## config.mk

```make
export PLATFORM = asap7
export DESIGN_NAME = zero_one_acc
export DESIGN_NICKNAME = d
export VERILOG_FILES = /design/src/rtl/zero_one_acc.sv
export SDC_FILE = /design/constraint.sdc
export NUM_CORES = 1
export LEC_CHECK = 0
export BUFFER_PORTS_ARGS = -buffer_cell BUFx2_ASAP7_75t_R
export CAP_MARGIN = 20
export CORE_MARGIN = 0.5
export CORE_UTILIZATION = 40
export CORNER = TC
export CTS_CLUSTER_DIAMETER = 15
export DETAILED_ROUTE_END_ITERATION = 8
export PLACE_DENSITY_LB_ADDON = 0.05
export SETUP_SLACK_MARGIN = 10.0
export SLEW_MARGIN = 20
export SYNTH_ARGS = -nofsm -noshare
export SYNTH_HDL_FRONTEND = slang
export SYNTH_SLANG_ARGS = --single-unit
```

## constraint.sdc

```tcl
# times in ps, capacitances in fF
create_clock -name clk -period 750 [get_ports clk]
set_input_delay 112.5 -clock clk [delete_from_list [all_inputs] [get_ports clk]]
set_output_delay 112.5 -clock clk [all_outputs]
set_load 0.5 [all_outputs]
```

## src/rtl/zero_one_acc.sv

```systemverilog
// zero_one_acc: per-word zero/one counter with per-frame running totals.
//
// Each accepted word (in_valid=1, clear=0) produces registered zero/one
// counts one cycle later and is folded into the frame totals. A word that
// arrives while no frame is open (IDLE or DONE) starts a new frame; a word
// with frame_last=1 closes the frame, and frame_done pulses in the
// following cycle. Totals and word_cnt hold after the frame closes until
// the next frame opens, a clear, or a reset.
//
// Build option:
//   ZERO_ONE_ACC_SAT_EN  defined   -> zeros_total, ones_total, word_cnt
//                                     saturate at all-ones on overflow
//                        undefined -> those values wrap modulo 2^width
// The sticky ovf flag behaves the same in both builds.

module zero_one_acc #(
  parameter  int COUNT_OF_BITS = 4,
  parameter  int ACC_WIDTH     = 16,
  parameter  int CNT_WIDTH     = 8,
  localparam int PW            = $clog2(COUNT_OF_BITS + 1)
) (
  input  logic                     clk,
  input  logic                     rst,
  input  logic                     in_valid,
  input  logic [COUNT_OF_BITS-1:0] num,
  input  logic                     frame_last,
  input  logic                     clear,
  output logic                     out_valid,
  output logic [PW-1:0]            zeros,
  output logic [PW-1:0]            ones,
  output logic [ACC_WIDTH-1:0]     zeros_total,
  output logic [ACC_WIDTH-1:0]     ones_total,
  output logic [CNT_WIDTH-1:0]     word_cnt,
  output logic                     frame_done,
  output logic                     ovf
);

  typedef enum logic [1:0] {
    S_IDLE  = 2'd0,
    S_ACCUM = 2'd1,
    S_DONE  = 2'd2
  } state_t;

  // Sum width: wide enough for either operand plus a carry, so the
  // overflow test is an exact compare against 2^ACC_WIDTH.
  localparam int SW = ((ACC_WIDTH > PW) ? ACC_WIDTH : PW) + 1;
  localparam logic [SW-1:0] ACC_LIM = SW'(1) << ACC_WIDTH;

  state_t state, state_nxt;

  logic                 open_frame;
  logic [PW-1:0]        ones_c, zeros_c;
  logic [SW-1:0]        zsum, osum;
  logic                 z_of, o_of, wc_of;
  logic [ACC_WIDTH-1:0] zt_nxt, ot_nxt;
  logic [CNT_WIDTH-1:0] wc_nxt;
  logic                 ovf_nxt;

  // State register: the only place the frame state changes.
  // NOTE: sequential state is always written with non-blocking (<=)
  // assignments so every flop samples pre-edge values, independent of
  // the order in which always blocks are evaluated.
  always_ff @(posedge clk or negedge rst) begin
    if (!rst) state <= S_IDLE;
    else      state <= state_nxt;
  end

  // Next-state logic: clear wins, any accepted word opens/continues or
  // closes a frame, and DONE falls back to IDLE on an empty cycle.
  // NOTE: every always_comb target gets a default first so no path can
  // leave it unassigned and infer a latch.
  always_comb begin
    state_nxt = state;
    if (clear) begin
      state_nxt = S_IDLE;
    end else if (in_valid) begin
      state_nxt = frame_last ? S_DONE : S_ACCUM;
    end else if (state == S_DONE) begin
      state_nxt = S_IDLE;
    end
  end

  // Datapath next values: per-word counts over every bit of num, the
  // candidate totals, and the overflow conditions for this word.
  always_comb begin
    ones_c = '0;
    for (int i = 0; i < COUNT_OF_BITS; i++) begin
      ones_c = ones_c + PW'(num[i]);
    end
    zeros_c = PW'(COUNT_OF_BITS) - ones_c;

    // Only an open frame (ACCUM) continues; IDLE and DONE start over.
    open_frame = (state != S_ACCUM);

    zsum = (open_frame ? '0 : SW'(zeros_total)) + SW'(zeros_c);
    osum = (open_frame ? '0 : SW'(ones_total))  + SW'(ones_c);
    z_of = (zsum >= ACC_LIM);
    o_of = (osum >= ACC_LIM);

    wc_of  = !open_frame && (word_cnt == '1);
    wc_nxt = open_frame ? CNT_WIDTH'(1) : word_cnt + CNT_WIDTH'(1);

`ifdef ZERO_ONE_ACC_SAT_EN
    zt_nxt = z_of ? '1 : zsum[ACC_WIDTH-1:0];
    ot_nxt = o_of ? '1 : osum[ACC_WIDTH-1:0];
    if (wc_of) wc_nxt = '1;
`else
    zt_nxt = zsum[ACC_WIDTH-1:0];
    ot_nxt = osum[ACC_WIDTH-1:0];
`endif

    // A new frame starts with a clean flag; otherwise the flag is sticky.
    ovf_nxt = (open_frame ? 1'b0 : ovf) | z_of | o_of | wc_of;
  end

  // Output registers: word counts, totals, pulses and the sticky flag.
  always_ff @(posedge clk or negedge rst) begin
    if (!rst) begin
      out_valid   <= 1'b0;
      zeros       <= '0;
      ones        <= '0;
      zeros_total <= '0;
      ones_total  <= '0;
      word_cnt    <= '0;
      frame_done  <= 1'b0;
      ovf         <= 1'b0;
    end else if (clear) begin
      out_valid   <= 1'b0;
      zeros_total <= '0;
      ones_total  <= '0;
      word_cnt    <= '0;
      frame_done  <= 1'b0;
      ovf         <= 1'b0;
    end else if (in_valid) begin
      out_valid   <= 1'b1;
      zeros       <= zeros_c;
      ones        <= ones_c;
      zeros_total <= zt_nxt;
      ones_total  <= ot_nxt;
      word_cnt    <= wc_nxt;
      frame_done  <= frame_last;
      ovf         <= ovf_nxt;
    end else begin
      out_valid   <= 1'b0;
      frame_done  <= 1'b0;
    end
  end

endmodule
```

# ---- Word level (Yosys, flattened, before mapping)
# Cells that the tools add are included.
dict set report word_totals {
  output_inout_bits 49
  ff_bits 51
  in_bits 9
  wordCells 50
}
dict set report op_classes {
  magnitude_cmp 2
  bitwise_logic 4
  eq_ne 3
  n_reduce_logical 5
  muxes 20
  n_addsub 7
}
# cell n
set ops {}
lappend ops {{2-to-1 mux 16 bit} 6}
lappend ops {{adder 16 x 3 -> 17 bit} 2}
lappend ops {{>= comparator 17 bit (second input constant)} 2}
lappend ops {{2-to-1 mux 8 bit} 3}
lappend ops {{adder 8 x 1 -> 8 bit (second input constant)} 1}
lappend ops {{equality test 8 bit (second input constant)} 1}
lappend ops {{2-to-1 mux 2 bit} 4}
lappend ops {{2-to-1 mux 1 bit} 7}
lappend ops {{adder 2 x 1 -> 3 bit} 1}
lappend ops {{adder 3 x 1 -> 3 bit} 1}
lappend ops {{OR 1 bit} 3}
lappend ops {{nonzero test 3 bit} 1}
lappend ops {{subtractor 3 bit (first input constant)} 1}
lappend ops {{adder 1 x 1 -> 2 bit} 1}
lappend ops {{equality test 2 bit (second input constant)} 1}
lappend ops {{!= test 2 x 1 -> 1 bit (second input constant)} 1}
lappend ops {{AND reduction 2 bit} 1}
lappend ops {{nonzero test 2 bit} 1}
lappend ops {{logical AND 1 bit} 1}
lappend ops {{zero test 1 bit} 1}
lappend ops {{inverter 1 bit} 1}

# ---- Depth between registers and ports, before layout
# Gate-level depths: netlist of the first run.
dict set report depth {
  word_depth 11
  mapped_depth 14
  depth_no_buf 12
}

# ---- Worst setup path after synthesis of the first run
# OpenSTA, ideal clock, no wires.
dict set report synth_timing {
  path_kind {input port to flip-flop}
  from {in num[0]}
  to {reg zeros_total[15]}
  required_ps 721.5
  arrival_time_ps 610.8
  n_path_buf 0
  stages 11
  setup_ps 28.5
  slack_ps 110.7
  cell_sequence {FAx1 -> XOR2x2 -> OR3x1 -> FAx1 -> FAx1 -> OR4x1 -> OR4x1 -> OR5x1 -> OR4x1 -> OR3x1 -> AOI21x1}
}
dict set report synth_between {
  elab_chain_cells 7
}
# element line
set synth_lines {}
lappend synth_lines {{start: declaration} 25} ;# input logic [COUNT_OF_BITS-1:0] num,
lappend synth_lines {{adder 1 x 1 -> 2 bit} 88} ;# ones_c = ones_c + PW'(num[i]);
lappend synth_lines {{adder 2 x 1 -> 3 bit} 88}
lappend synth_lines {{adder 3 x 1 -> 3 bit} 88}
lappend synth_lines {{subtractor 3 bit} 90} ;# zeros_c = PW'(COUNT_OF_BITS) - ones_c;
lappend synth_lines {{adder 16 x 3 -> 17 bit} 95} ;# zsum = (open_frame ? '0 : SW'(zeros_total)) + SW'(zeros_c);
lappend synth_lines {{2-to-1 mux 16 bit} 134} ;# end else if (in_valid) begin
lappend synth_lines {{2-to-1 mux 16 bit} 127} ;# end else if (clear) begin
lappend synth_lines {{end signal: assignment} 138} ;# zeros_total <= zt_nxt;
lappend synth_lines {{end: declaration} 31} ;# output logic [ACC_WIDTH-1:0] zeros_total,
# Every way passes these cells. The select of a mux whose other input is x is not followed.
# A chain may end at the register's enable or synchronous reset.

# ---- Worst setup path after layout of the first run
dict set report layout_timing {
  from {in num[0]}
  to {reg ovf}
}
dict set report layout_between {
  elab_chain_cells 11
  elab_cells_between_ends 13
  classes_between {add/sub (6); order compare (2); mux (2); bitwise (3)}
}
# element line
set layout_lines {}
lappend layout_lines {{adder 1 x 1 -> 2 bit (*)} 88}
lappend layout_lines {{adder 2 x 1 -> 3 bit (*)} 88}
lappend layout_lines {{adder 3 x 1 -> 3 bit (*)} 88}
lappend layout_lines {{subtractor 3 bit} 90}
lappend layout_lines {{adder 16 x 3 -> 17 bit} 95}
lappend layout_lines {{>= comparator 17 bit} 97} ;# z_of = (zsum >= ACC_LIM);
lappend layout_lines {{OR 1 bit} 113} ;# ovf_nxt = (open_frame ? 1'b0 : ovf) | z_of | o_of | wc_of;
lappend layout_lines {{OR 1 bit (*) (2 in series)} 113}
lappend layout_lines {{2-to-1 mux 1 bit (*)} 134}
lappend layout_lines {{2-to-1 mux 1 bit (*)} 127}
lappend layout_lines {{end signal: assignment} 142} ;# ovf <= ovf_nxt;
lappend layout_lines {{end: declaration} 35} ;# output logic ovf
# Mark *: on every way between the ends. The rest lies on a longest branch, timed or not. The select of a mux whose other input is x is not followed.

==> flow_summary.ini, run 1 <==
[outcome]
status = completed

[detailed_routing]
dr_total_vias = 3887
wire_per_inst_um = 2.12
vias_per_cell = 7.17
wl_m3_um = 557
routed_wl_um = 1150
firstDrtPassIters = 4
drtAntennaViolNets = 0
drc = 0
drt-m2-wl_um = 469
wl_m4_um = 96
drt-initial-drc-count = 154

[synth]
ys.flop_type = DFFASRHQNx1
seq_area_frac_synth_pct = 39.2
ys_warn_count = 1
ys_async_sr_fraction_pct = 100
syn_area_um2 = 48.3
yosys_register_bits = 50
yosysUniqueCellTypes = 35
postSynthCellCount = 368
syn_area_per_cell_um2 = 0.131

[worst_setup_path]
r2r_start = state[0]$_DFFE_PN0P_
critPathLaunch = num[0]
rrSetupSlack_ps = 174
crit_arrival_ps = 668
worst_r2r_endpoint = ovf$_DFFE_PN0P_
critPathKind = in -> reg
required_ps = 787
path_max_fanout = 6
cp-start-kind = input port
crit_path_end_kind = flop
r2r_cells = 11

[sta]
rsz0062_at_grt = no
fin_crit_ps = 631
hold_viol_final = 0
setup_viol = 0
max_slew.worst_pin.slew_ps = 228
skew_ps = 4.66
period_share_pct = 84.2
relSlewSlack_pct = 28.8
max_clock_freq_mhz = 1580
maxSlewViolCount = 0
fin_ws_ps = 119
fin_tns_setup_ps = 0

[cts]
post_cts_resized = 0
cts-root-buf = BUFx4
clk_path_buf_depth = 2
cts_tree = done
cts_setup_buffers = 0
htreeDepth = 2
clkLatencyLatePin_ps = 60
cts_inserted_buffers = 5
path_clk_slew_ps = 27
postCtsHoldBufs = 0
clkSinkCount = 50

[floorplan]
pin_count = 58
dieArea_um2 = 144
start_util_pct = 41.0
chipWidth_um = 12.0
die_y_um = 12.0
coreArea_um2 = 118
num_rows = 40

[hold_path]
min-delay-start = ones_total[13]$_DFFE_PN0P_
worst_hold_path.endpoint = ones_total[13]$_DFFE_PN0P_
hold_depth = 1
hp-class = reg -> reg

[power_and_ir_drop]
ir_drop_uv = 1010
p_leak_nw = 39.2
power_density_nw_per_um2 = 2290

[placement]
dpl-instance-area_um2 = 55.4
routabilityCongestion = 0.516
hpwl_um = 768
io_buffers = 57
pre_cts_slack_ps = 56.3

[final_layout]
post_route_cells_drive_above_1_share_pct = 27.3
finish.net_count = 475
design_area_um2 = 56.1
area_delta_synth_final_pct = 16.1
antenna_cells = 0
nFillCells = 671

[global_route]
grt_max_degree = 51
grt_pass1_wl_um = 1800
grt_pass1_vias = 3539
groute.usage.overall_pct = 9.70
grt_overflow = 0

[flow_run]
drv_cap = 0
worst max-delay path by stage:
stage	to	slack, ps	depth (start not counted)
2_1_floorplan	zeros_total[15]$_DFFE_PN0P_	111	11
3_3_place_gp	zeros_total[15]$_DFFE_PN0P_	64	12
3_5_place_dp	zeros_total[15]$_DFFE_PN0P_	56	12
4_1_cts	zeros_total[15]$_DFFE_PN0P_	120	12
5_1_grt	ovf$_DFFE_PN0P_	99	12
6_report	ovf$_DFFE_PN0P_	119	12
cells in the final DEF, fill, tap and decap left out:
cell | Yosys | routed
OR4x1 | 17 | 17
AOI21x1 | 12 | 12
TIEHIx1 | 1 | 50
OAI22x1 | 2 | 2
AOI22x1 | 1 | 1
XNOR2x2 | 7 | 7
AND3x1 | 12 | 12
OR2x2 | 8 | 8
AND2x2 | 7 | 7
OA21x2 | 21 | 21
BUFx3 | 1 | 2
AOI221x1 | 1 | 1
FAx1 | 4 | 4
AO22x1 | 3 | 3
AO221x1 | 2 | 2
NOR3x1 | 2 | 2
AND5x1 | 2 | 2
NAND2x1 | 18 | 18
OR5x1 | 9 | 9
NOR2x1 | 14 | 14
AND4x1 | 1 | 1
INVx1 | 58 | 58
OAI21x1 | 7 | 7
BUFx4 | 0 | 5
OA31x2 | 3 | 3
OA211x2 | 10 | 10
OA33x2 | 1 | 1
XOR2x2 | 1 | 1
AO32x1 | 4 | 4
OR3x1 | 35 | 35
NAND3x1 | 4 | 4
DFFASRHQNx1 | 50 | 50
INVx2 | 2 | 2
BUFx2 | 18 | 59
AO21x1 | 28 | 28
worst max-delay path, stage by stage:
cell      delay (ps)
BUFx2             19
FAx1             105
XOR2x2            57
OR3x1             37
FAx1              30
FAx1              44
OR4x1             55
OR4x1             53
OR5x1             59
OR4x1             48
OA21x2            29
AOI221x1          16
area by class of cell:
class	instances	area (µm²)	area share, %
Tap cell	80	2.33	4.16
Clock buffer	7	0.656	1.17
Timing Repair Buffer	59	4.33	7.72
Tie cell	50	2.19	3.90
Sequential cell	50	19.0	33.8
Inverter	60	2.65	4.73
Multi-Input combinational cell	236	25.0	44.5
synth_stat cells (3+ instances only):
cell	count	area [µm²]
AO22x1	3	0.394
AO21x1	28	2.45
AND3x1	12	1.05
BUFx2	18	1.31
OA31x2	3	0.656
OA211x2	10	1.17
NOR2x1	14	1.22
NAND2x1	18	1.57
OR4x1	17	1.74
DFFASRHQNx1	50	19.0
OAI21x1	7	0.816
OA21x2	21	2.14
AOI21x1	12	1.40
INVx1	58	2.54
OR2x2	8	0.700
AND2x2	7	0.612
OR3x1	35	3.06
AO32x1	4	0.467
NAND3x1	4	0.642
OR5x1	9	1.05
FAx1	4	0.816
XNOR2x2	7	1.12
flip-flops by register name (all words and copies together), names as in the netlist:
name         count
frame_done       1
word_cnt         8
zeros            3
state            2
out_valid        1
zeros_total     16
ones_total      16
ones             2
ovf              1
metrics by stage:
step | util, % | hold slack, ps | instances | power [mW]
2_1_floorplan | - | 61.2 | 417 | 0.0821
3_3_place_gp | 47.1 | 66.9 | 535 | 0.0903
3_5_place_dp | 47.1 | 66.7 | 535 | 0.0903
4_1_cts | 47.6 | 65.6 | 542 | 0.130
5_1_grt | 47.6 | 68.3 | 542 | 0.134
6_report | 47.6 | 66.4 | 542 | 0.128
layer usage:
layer  vias to the layer above  part of all wire, %  track usage, %
M5                           0                  2.1            2.16
M1                        1403                    -               -
M3                         235                   49            18.7
M7                           -                    0               0
M4                          36                  8.4            2.80
M6                           0                    0               0
M2                        2213                   41            24.0
power breakdown:
part           internal (mW)  switching, mW
sequential            0.0512        0.00295
combinational         0.0140         0.0206
clock                 0.0148         0.0248
total                 0.0800         0.0484
cell families (layout without fill, tap and decap cells):
family,count (synthesis),in the layout,share of synthesized area [%]
AND/OR/NAND/NOR,129,129,25.5
AO/OA/AOI/OAI,95,95,21.9
buffers and inverters,81,126,8.99
flip-flops,50,50,39.2
XOR/XNOR,8,8,2.66
adder cells (fa/ha/maj),4,4,1.69
other,1,50,0.0905
Note: power is estimated with default switching activity, not from simulation.
==> inputs of run 2 (changes only) <==
clock period = 540 ps   (was 750 ps; I/O delays follow)
==> run 2 against run 1 <==
  * Sequential share of layout area down 1.3 points
  * Global-route usage up 0.12 points
  * Via count up 0.77%
  * Largest power group unchanged
  * Die area unchanged
  * Wire length about the same
  * Non-clock buffer count up 21
  * Highest routed layer unchanged
  * Sequential power up 37%
  * Design area up 3.8%
  * First-iteration DRC count down 45%
  * Largest cell class unchanged
  * Clock skew up 0.52 ps
==> flow_summary.ini, run 2 (synthesis gave the netlist of run 1 again) <==
[cts]
postCtsHoldBufs = 0
cts_setup_buffers = 0
path_clk_slew_ps = 28
cts_inserted_buffers = 5
clkLatencyLatePin_ps = 60
clkSinkCount = 50
cts-root-buf = BUFx4
post_cts_resized = 0
clk_path_buf_depth = 2
cts_tree = done
htreeDepth = 2

[final_layout]
antenna_cells = 0
reg_top3 = ones_total (16), zeros_total (16), word_cnt (8)
final_cell_mix = INVx1 (58), BUFx2 (57), DFFASRHQNx1 (50), TIEHIx1 (50), OR3x1 (35)
finish.net_count = 496
instances_no_fill = 564
post-route-util_pct = 49.4
area_delta_synth_final_pct = 20.5
final_common_cell = INVx1
design_area_um2 = 58.2
post_route_cells_drive_above_1_share_pct = 30.6

[placement]
io_buffers = 57
dp_cells = 554
routabilityCongestion = 0.531
pre_cts_slack_ps = -55.2
hpwl_um = 786
dpl-instance-area_um2 = 57.1

[worst_setup_path]
required_ps = 580
r2r_start = state[0]$_DFFE_PN0P_
crit_path_end_kind = flop
crit_path_end = zeros_total[15]$_DFFE_PN0P_
crit_arrival_ps = 551
critPathLaunch = num[0]
r2r_cells = 11
path_max_fanout = 4
worst_r2r_endpoint = zeros_total[15]$_DFFE_PN0P_
critPathKind = in -> reg
rrSetupSlack_ps = 65
cp-start-kind = input port

[sta]
max_clock_freq_mhz = 1950
setup_viol = 0
fin_tns_setup_ps = 0
period_share_pct = 94.8
rsz0062_at_grt = no
max_slew.worst_pin.slew_ps = 231
fin_crit_ps = 512
fin_ws_ps = 28.3
hold_viol_final = 0
hold_ws_ps = 39.7
relSlewSlack_pct = 27.8
skew_ps = 5.18
maxSlewViolCount = 0

[power_and_ir_drop]
ir_drop_uv = 1740
p_total_uw = 197
p_leak_nw = 42.9
power_density_nw_per_um2 = 3380

[detailed_routing]
vias_per_cell = 6.95
routed_wl_um = 1150
drtAntennaViolNets = 0
firstDrtPassIters = 4
wire_per_inst_um = 2.03
dr_total_vias = 3917
drc = 0
drt-initial-drc-count = 85

[global_route]
groute.usage.overall_pct = 9.81
grt_max_degree = 51
grt_pass1_vias = 3632
grt_overflow = 0
grt_pass1_wl_um = 1830

[hold_path]
hp-class = in -> reg
min-delay-start = frame_last

[floorplan]
num_rows = 40
pin_count = 58
coreArea_um2 = 118
die_y_um = 12.0
start_util_pct = 41.0
dieArea_um2 = 144
chipWidth_um = 12.0

[flow_run]
drv_cap = 0

[outcome]
status = completed
==> run 2: changes by cell type in the layout (fill, tap and decap cells not counted), sizes merged <==
cell  delta
INV      +1
BUF     +21
==> run 2: how the worst min path moves through the flow <==
stage / endpoint / cells past startpoint
2_1_floorplan: frame_done$_DFF_PN0_ / 0
3_3_place_gp: ones_total[13]$_DFFE_PN0P_ / 1
3_5_place_dp: ones_total[13]$_DFFE_PN0P_ / 1
4_1_cts: frame_done$_DFF_PN0_ / 2
5_1_grt: frame_done$_DFF_PN0_ / 2
6_report: frame_done$_DFF_PN0_ / 2
==> run 2: metal layers <==
metal  share of wire (%)  up-vias  GRT usage, %  routed length, µm
M1                     -     1446             -                  -
M2                    43     2207          24.9                495
M3                    48      221          19.1                553
M4                   6.2       43          1.93                 71
M5                   2.2        0          2.19                 25
M6                     0        0             0                  0
M7                     0        -             0                  0
==> run 2: critical path, cell delays in order <==
cell and delay [ps]:
BUFx2 19, FAx1 56, BUFx3 26, XOR2x2 28
OR3x1 34, FAx1 30, FAx1 34, OR4x1 47
OR4x1 42, OR5x1 57, OR4x1 48, OR3x1 33
AOI21x1 13
==> run 2: area by class of cell <==
type | instances | area (µm²)
Clock inverter | 1 | 0.0875
Clock buffer | 7 | 0.889
Tap cell | 80 | 2.33
Timing Repair Buffer | 80 | 6.17
Fill cell | 674 | 59.6
Multi-Input combinational cell | 236 | 25.0
Sequential cell | 50 | 19.0
Tie cell | 50 | 2.19
Inverter | 60 | 2.65
==> run 2: report_power, final <==
part | switching, mW | leakage (nW) | internal [mW] | total (mW)
clock | 0.0377 | 1.24 | 0.0317 | 0.0694
sequential | 0.00331 | 7.37 | 0.0711 | 0.0744
combinational | 0.0302 | 34.3 | 0.0229 | 0.0531
==> inputs of run 3 (changes only) <==
clock period = 410 ps   (was 540 ps; I/O delays follow)
==> run 3 against run 2 <==
  * The run now ends with negative setup slack unresolved
  * First-iteration DRC count shrank 3.5%
  * Worst setup slack lost 88 ps
  * Design area increased by 4.7%
  * Clock-buffer cell count did not move
  * Global-route usage is 0.31 points higher
  * Via count increased by 2.9%
  * Clock skew shrank 0.89 ps
  * Critical path depth is the same
  * Hold slack lost 39 ps
  * Wire length up 2.9%
  * Sequential share of layout area decreased by 1.4 points
  * Cell count is 3.4% higher
  * Critical endpoint unchanged
  * Largest cell class unchanged
==> flow_summary.ini, run 3 (synthesis gave the netlist of run 1 again) <==
[outcome]
status = complete, but fails checks
violations = negative setup slack

[detailed_routing]
wl_m4_um = 78
routed_wl_um = 1180
wl_m3_um = 582
drtAntennaViolNets = 0
firstDrtPassIters = 4
drc = 0
drt-m2-wl_um = 496
vias_per_cell = 6.91
drt-initial-drc-count = 82
wire_per_inst_um = 2.02
dr_total_vias = 4031

[placement]
pre_cts_slack_ps = -189
hpwl_um = 820
routabilityCongestion = 0.528
io_buffers = 57
dpl-instance-area_um2 = 58.4

[final_layout]
final_cell_mix = INVx1 (58), BUFx2 (54), DFFASRHQNx1 (50), TIEHIx1 (50), BUFx3 (38)
post_route_cells_drive_above_1_share_pct = 34.2
nFillCells = 688
final_common_cell = INVx1
finish.net_count = 515
antenna_cells = 0
reg_top3 = ones_total (16), zeros_total (16), word_cnt (8)
design_area_um2 = 61.0
area_delta_synth_final_pct = 26.2

[cts]
clk_path_buf_depth = 2
postCtsHoldBufs = 0
cts-root-buf = BUFx4
clkLatencyLatePin_ps = 60
cts_inserted_buffers = 5
htreeDepth = 2
path_clk_slew_ps = 29
clkSinkCount = 50
cts_tree = done

[hold_path]
hp-class = in -> async

[worst_setup_path]
crit_path_end_kind = flop
critPathKind = in -> reg
crit_arrival_ps = 509
cp-start-kind = input port
path_max_fanout = 4
required_ps = 450

[power_and_ir_drop]
p_int_uw = 173
power_density_nw_per_um2 = 4400
clkPwrFrac_pct = 34.8
p_leak_nw = 48.1
p_sw_uw = 95.0
p_total_uw = 268
p_seq_share_pct = 36.5
p_comb_share_pct = 28.7
ir_drop_uv = 2130
swShare_pct = 35.5

[sta]
skew_ps = 4.29
max_slew.worst_pin.slew_ps = 118
rsz0062_at_grt = yes
hold_viol_final = 0
fin_crit_ps = 470
period_share_pct = 115
relSlewSlack_pct = 63.0
max_clock_freq_mhz = 2130
maxSlewViolCount = 0
fin_tns_setup_ps = -354
fin_ws_ps = -59.5
hold_ws_ps = 0.961
setup_viol = 10

[floorplan]
pin_count = 58
die_y_um = 12.0
start_util_pct = 41.0
chipWidth_um = 12.0
num_rows = 40
dieArea_um2 = 144
coreArea_um2 = 118

[global_route]
groute.usage.overall_pct = 10.1
grt_max_degree = 51
grt_overflow = 0
grt_pass1_wl_um = 1900
grt_pass1_vias = 3723

[flow_run]
drv_cap = 0
-- run 3: power by group through the flow --
stage	sequential, mW	clock, mW	combinational, mW
6_report	0.0978	0.0934	0.0768
3_5_place_dp	0.101	0	0.0725
3_3_place_gp	0.101	0	0.0725
5_1_grt	0.0981	0.0988	0.0813
2_1_floorplan	0.100	0	0.0498
4_1_cts	0.0978	0.0954	0.0744
-- run 3: path summary, 6_finish.rpt --
| kind | start | end | slack, ps | cells past startpoint |
|---|---|---|---|---|
| min in group clk | frame_last | frame_done$_DFF_PN0_ | 20 | 2 |
| hold / removal | rst | frame_done$_DFF_PN0_ | 1 | 1 |
| max in group asynchronous | rst | word_cnt[3]$_DFFE_PN0P_ | 318 | 3 |
| setup reg to reg | state[0]$_DFFE_PN0P_ | zeros_total[15]$_DFFE_PN0P_ | -34 | 11 |
| hold reg to reg | ones_total[13]$_DFFE_PN0P_ | ones_total[13]$_DFFE_PN0P_ | 66 | 1 |
| setup / recovery | num[3] | zeros_total[15]$_DFFE_PN0P_ | -60 | 13 |
-- run 3: worst max-delay path: stages --
cell	delay, ps
BUFx12f	13
FAx1	58
BUFx3	27
XOR2x2	28
OR3x1	32
FAx1	30
FAx1	32
OR4x1	47
OR4x1	38
OR5x1	51
OR4x1	45
OR3x1	33
AOI21x1	12
-- run 3: what timing repair did --
| item | CTS | global route |
|---|---|---|
| resized for setup | 11 | 5 |
| setup endpoints to repair | 24 | 14 |
| setup buffers | 4 | 1 |
| pin swaps | 17 | 8 |
-- run 3: through the flow --
step                      cells  util [%]
final                       583      51.7
after detailed placement    568      49.6
after global placement      568      49.6
after floorplan             417         -
after global routing        583      51.7
after CTS                   580      51.1
-- run 3: layout make-up --
cell class / instances / area [µm²] / area share, %
multi-input combinational: 236 / 25.1 / 41.2
sequential: 50 / 19.0 / 31.1
timing repair buffer: 99 / 8.75 / 14.4
inverter: 60 / 2.65 / 4.35
tap: 80 / 2.33 / 3.83
tie: 50 / 2.19 / 3.59
clock buffer: 7 / 0.919 / 1.51
clock inverter: 1 / 0.0729 / 0.120
-- run 3: metal layers --
layer  part of all wire, %  global-route usage (%)
M4                     6.6                    2.07
M6                       0                       0
M2                      42                    25.0
M5                     1.9                    2.19
M7                       0                       0
M3                      49                    20.3
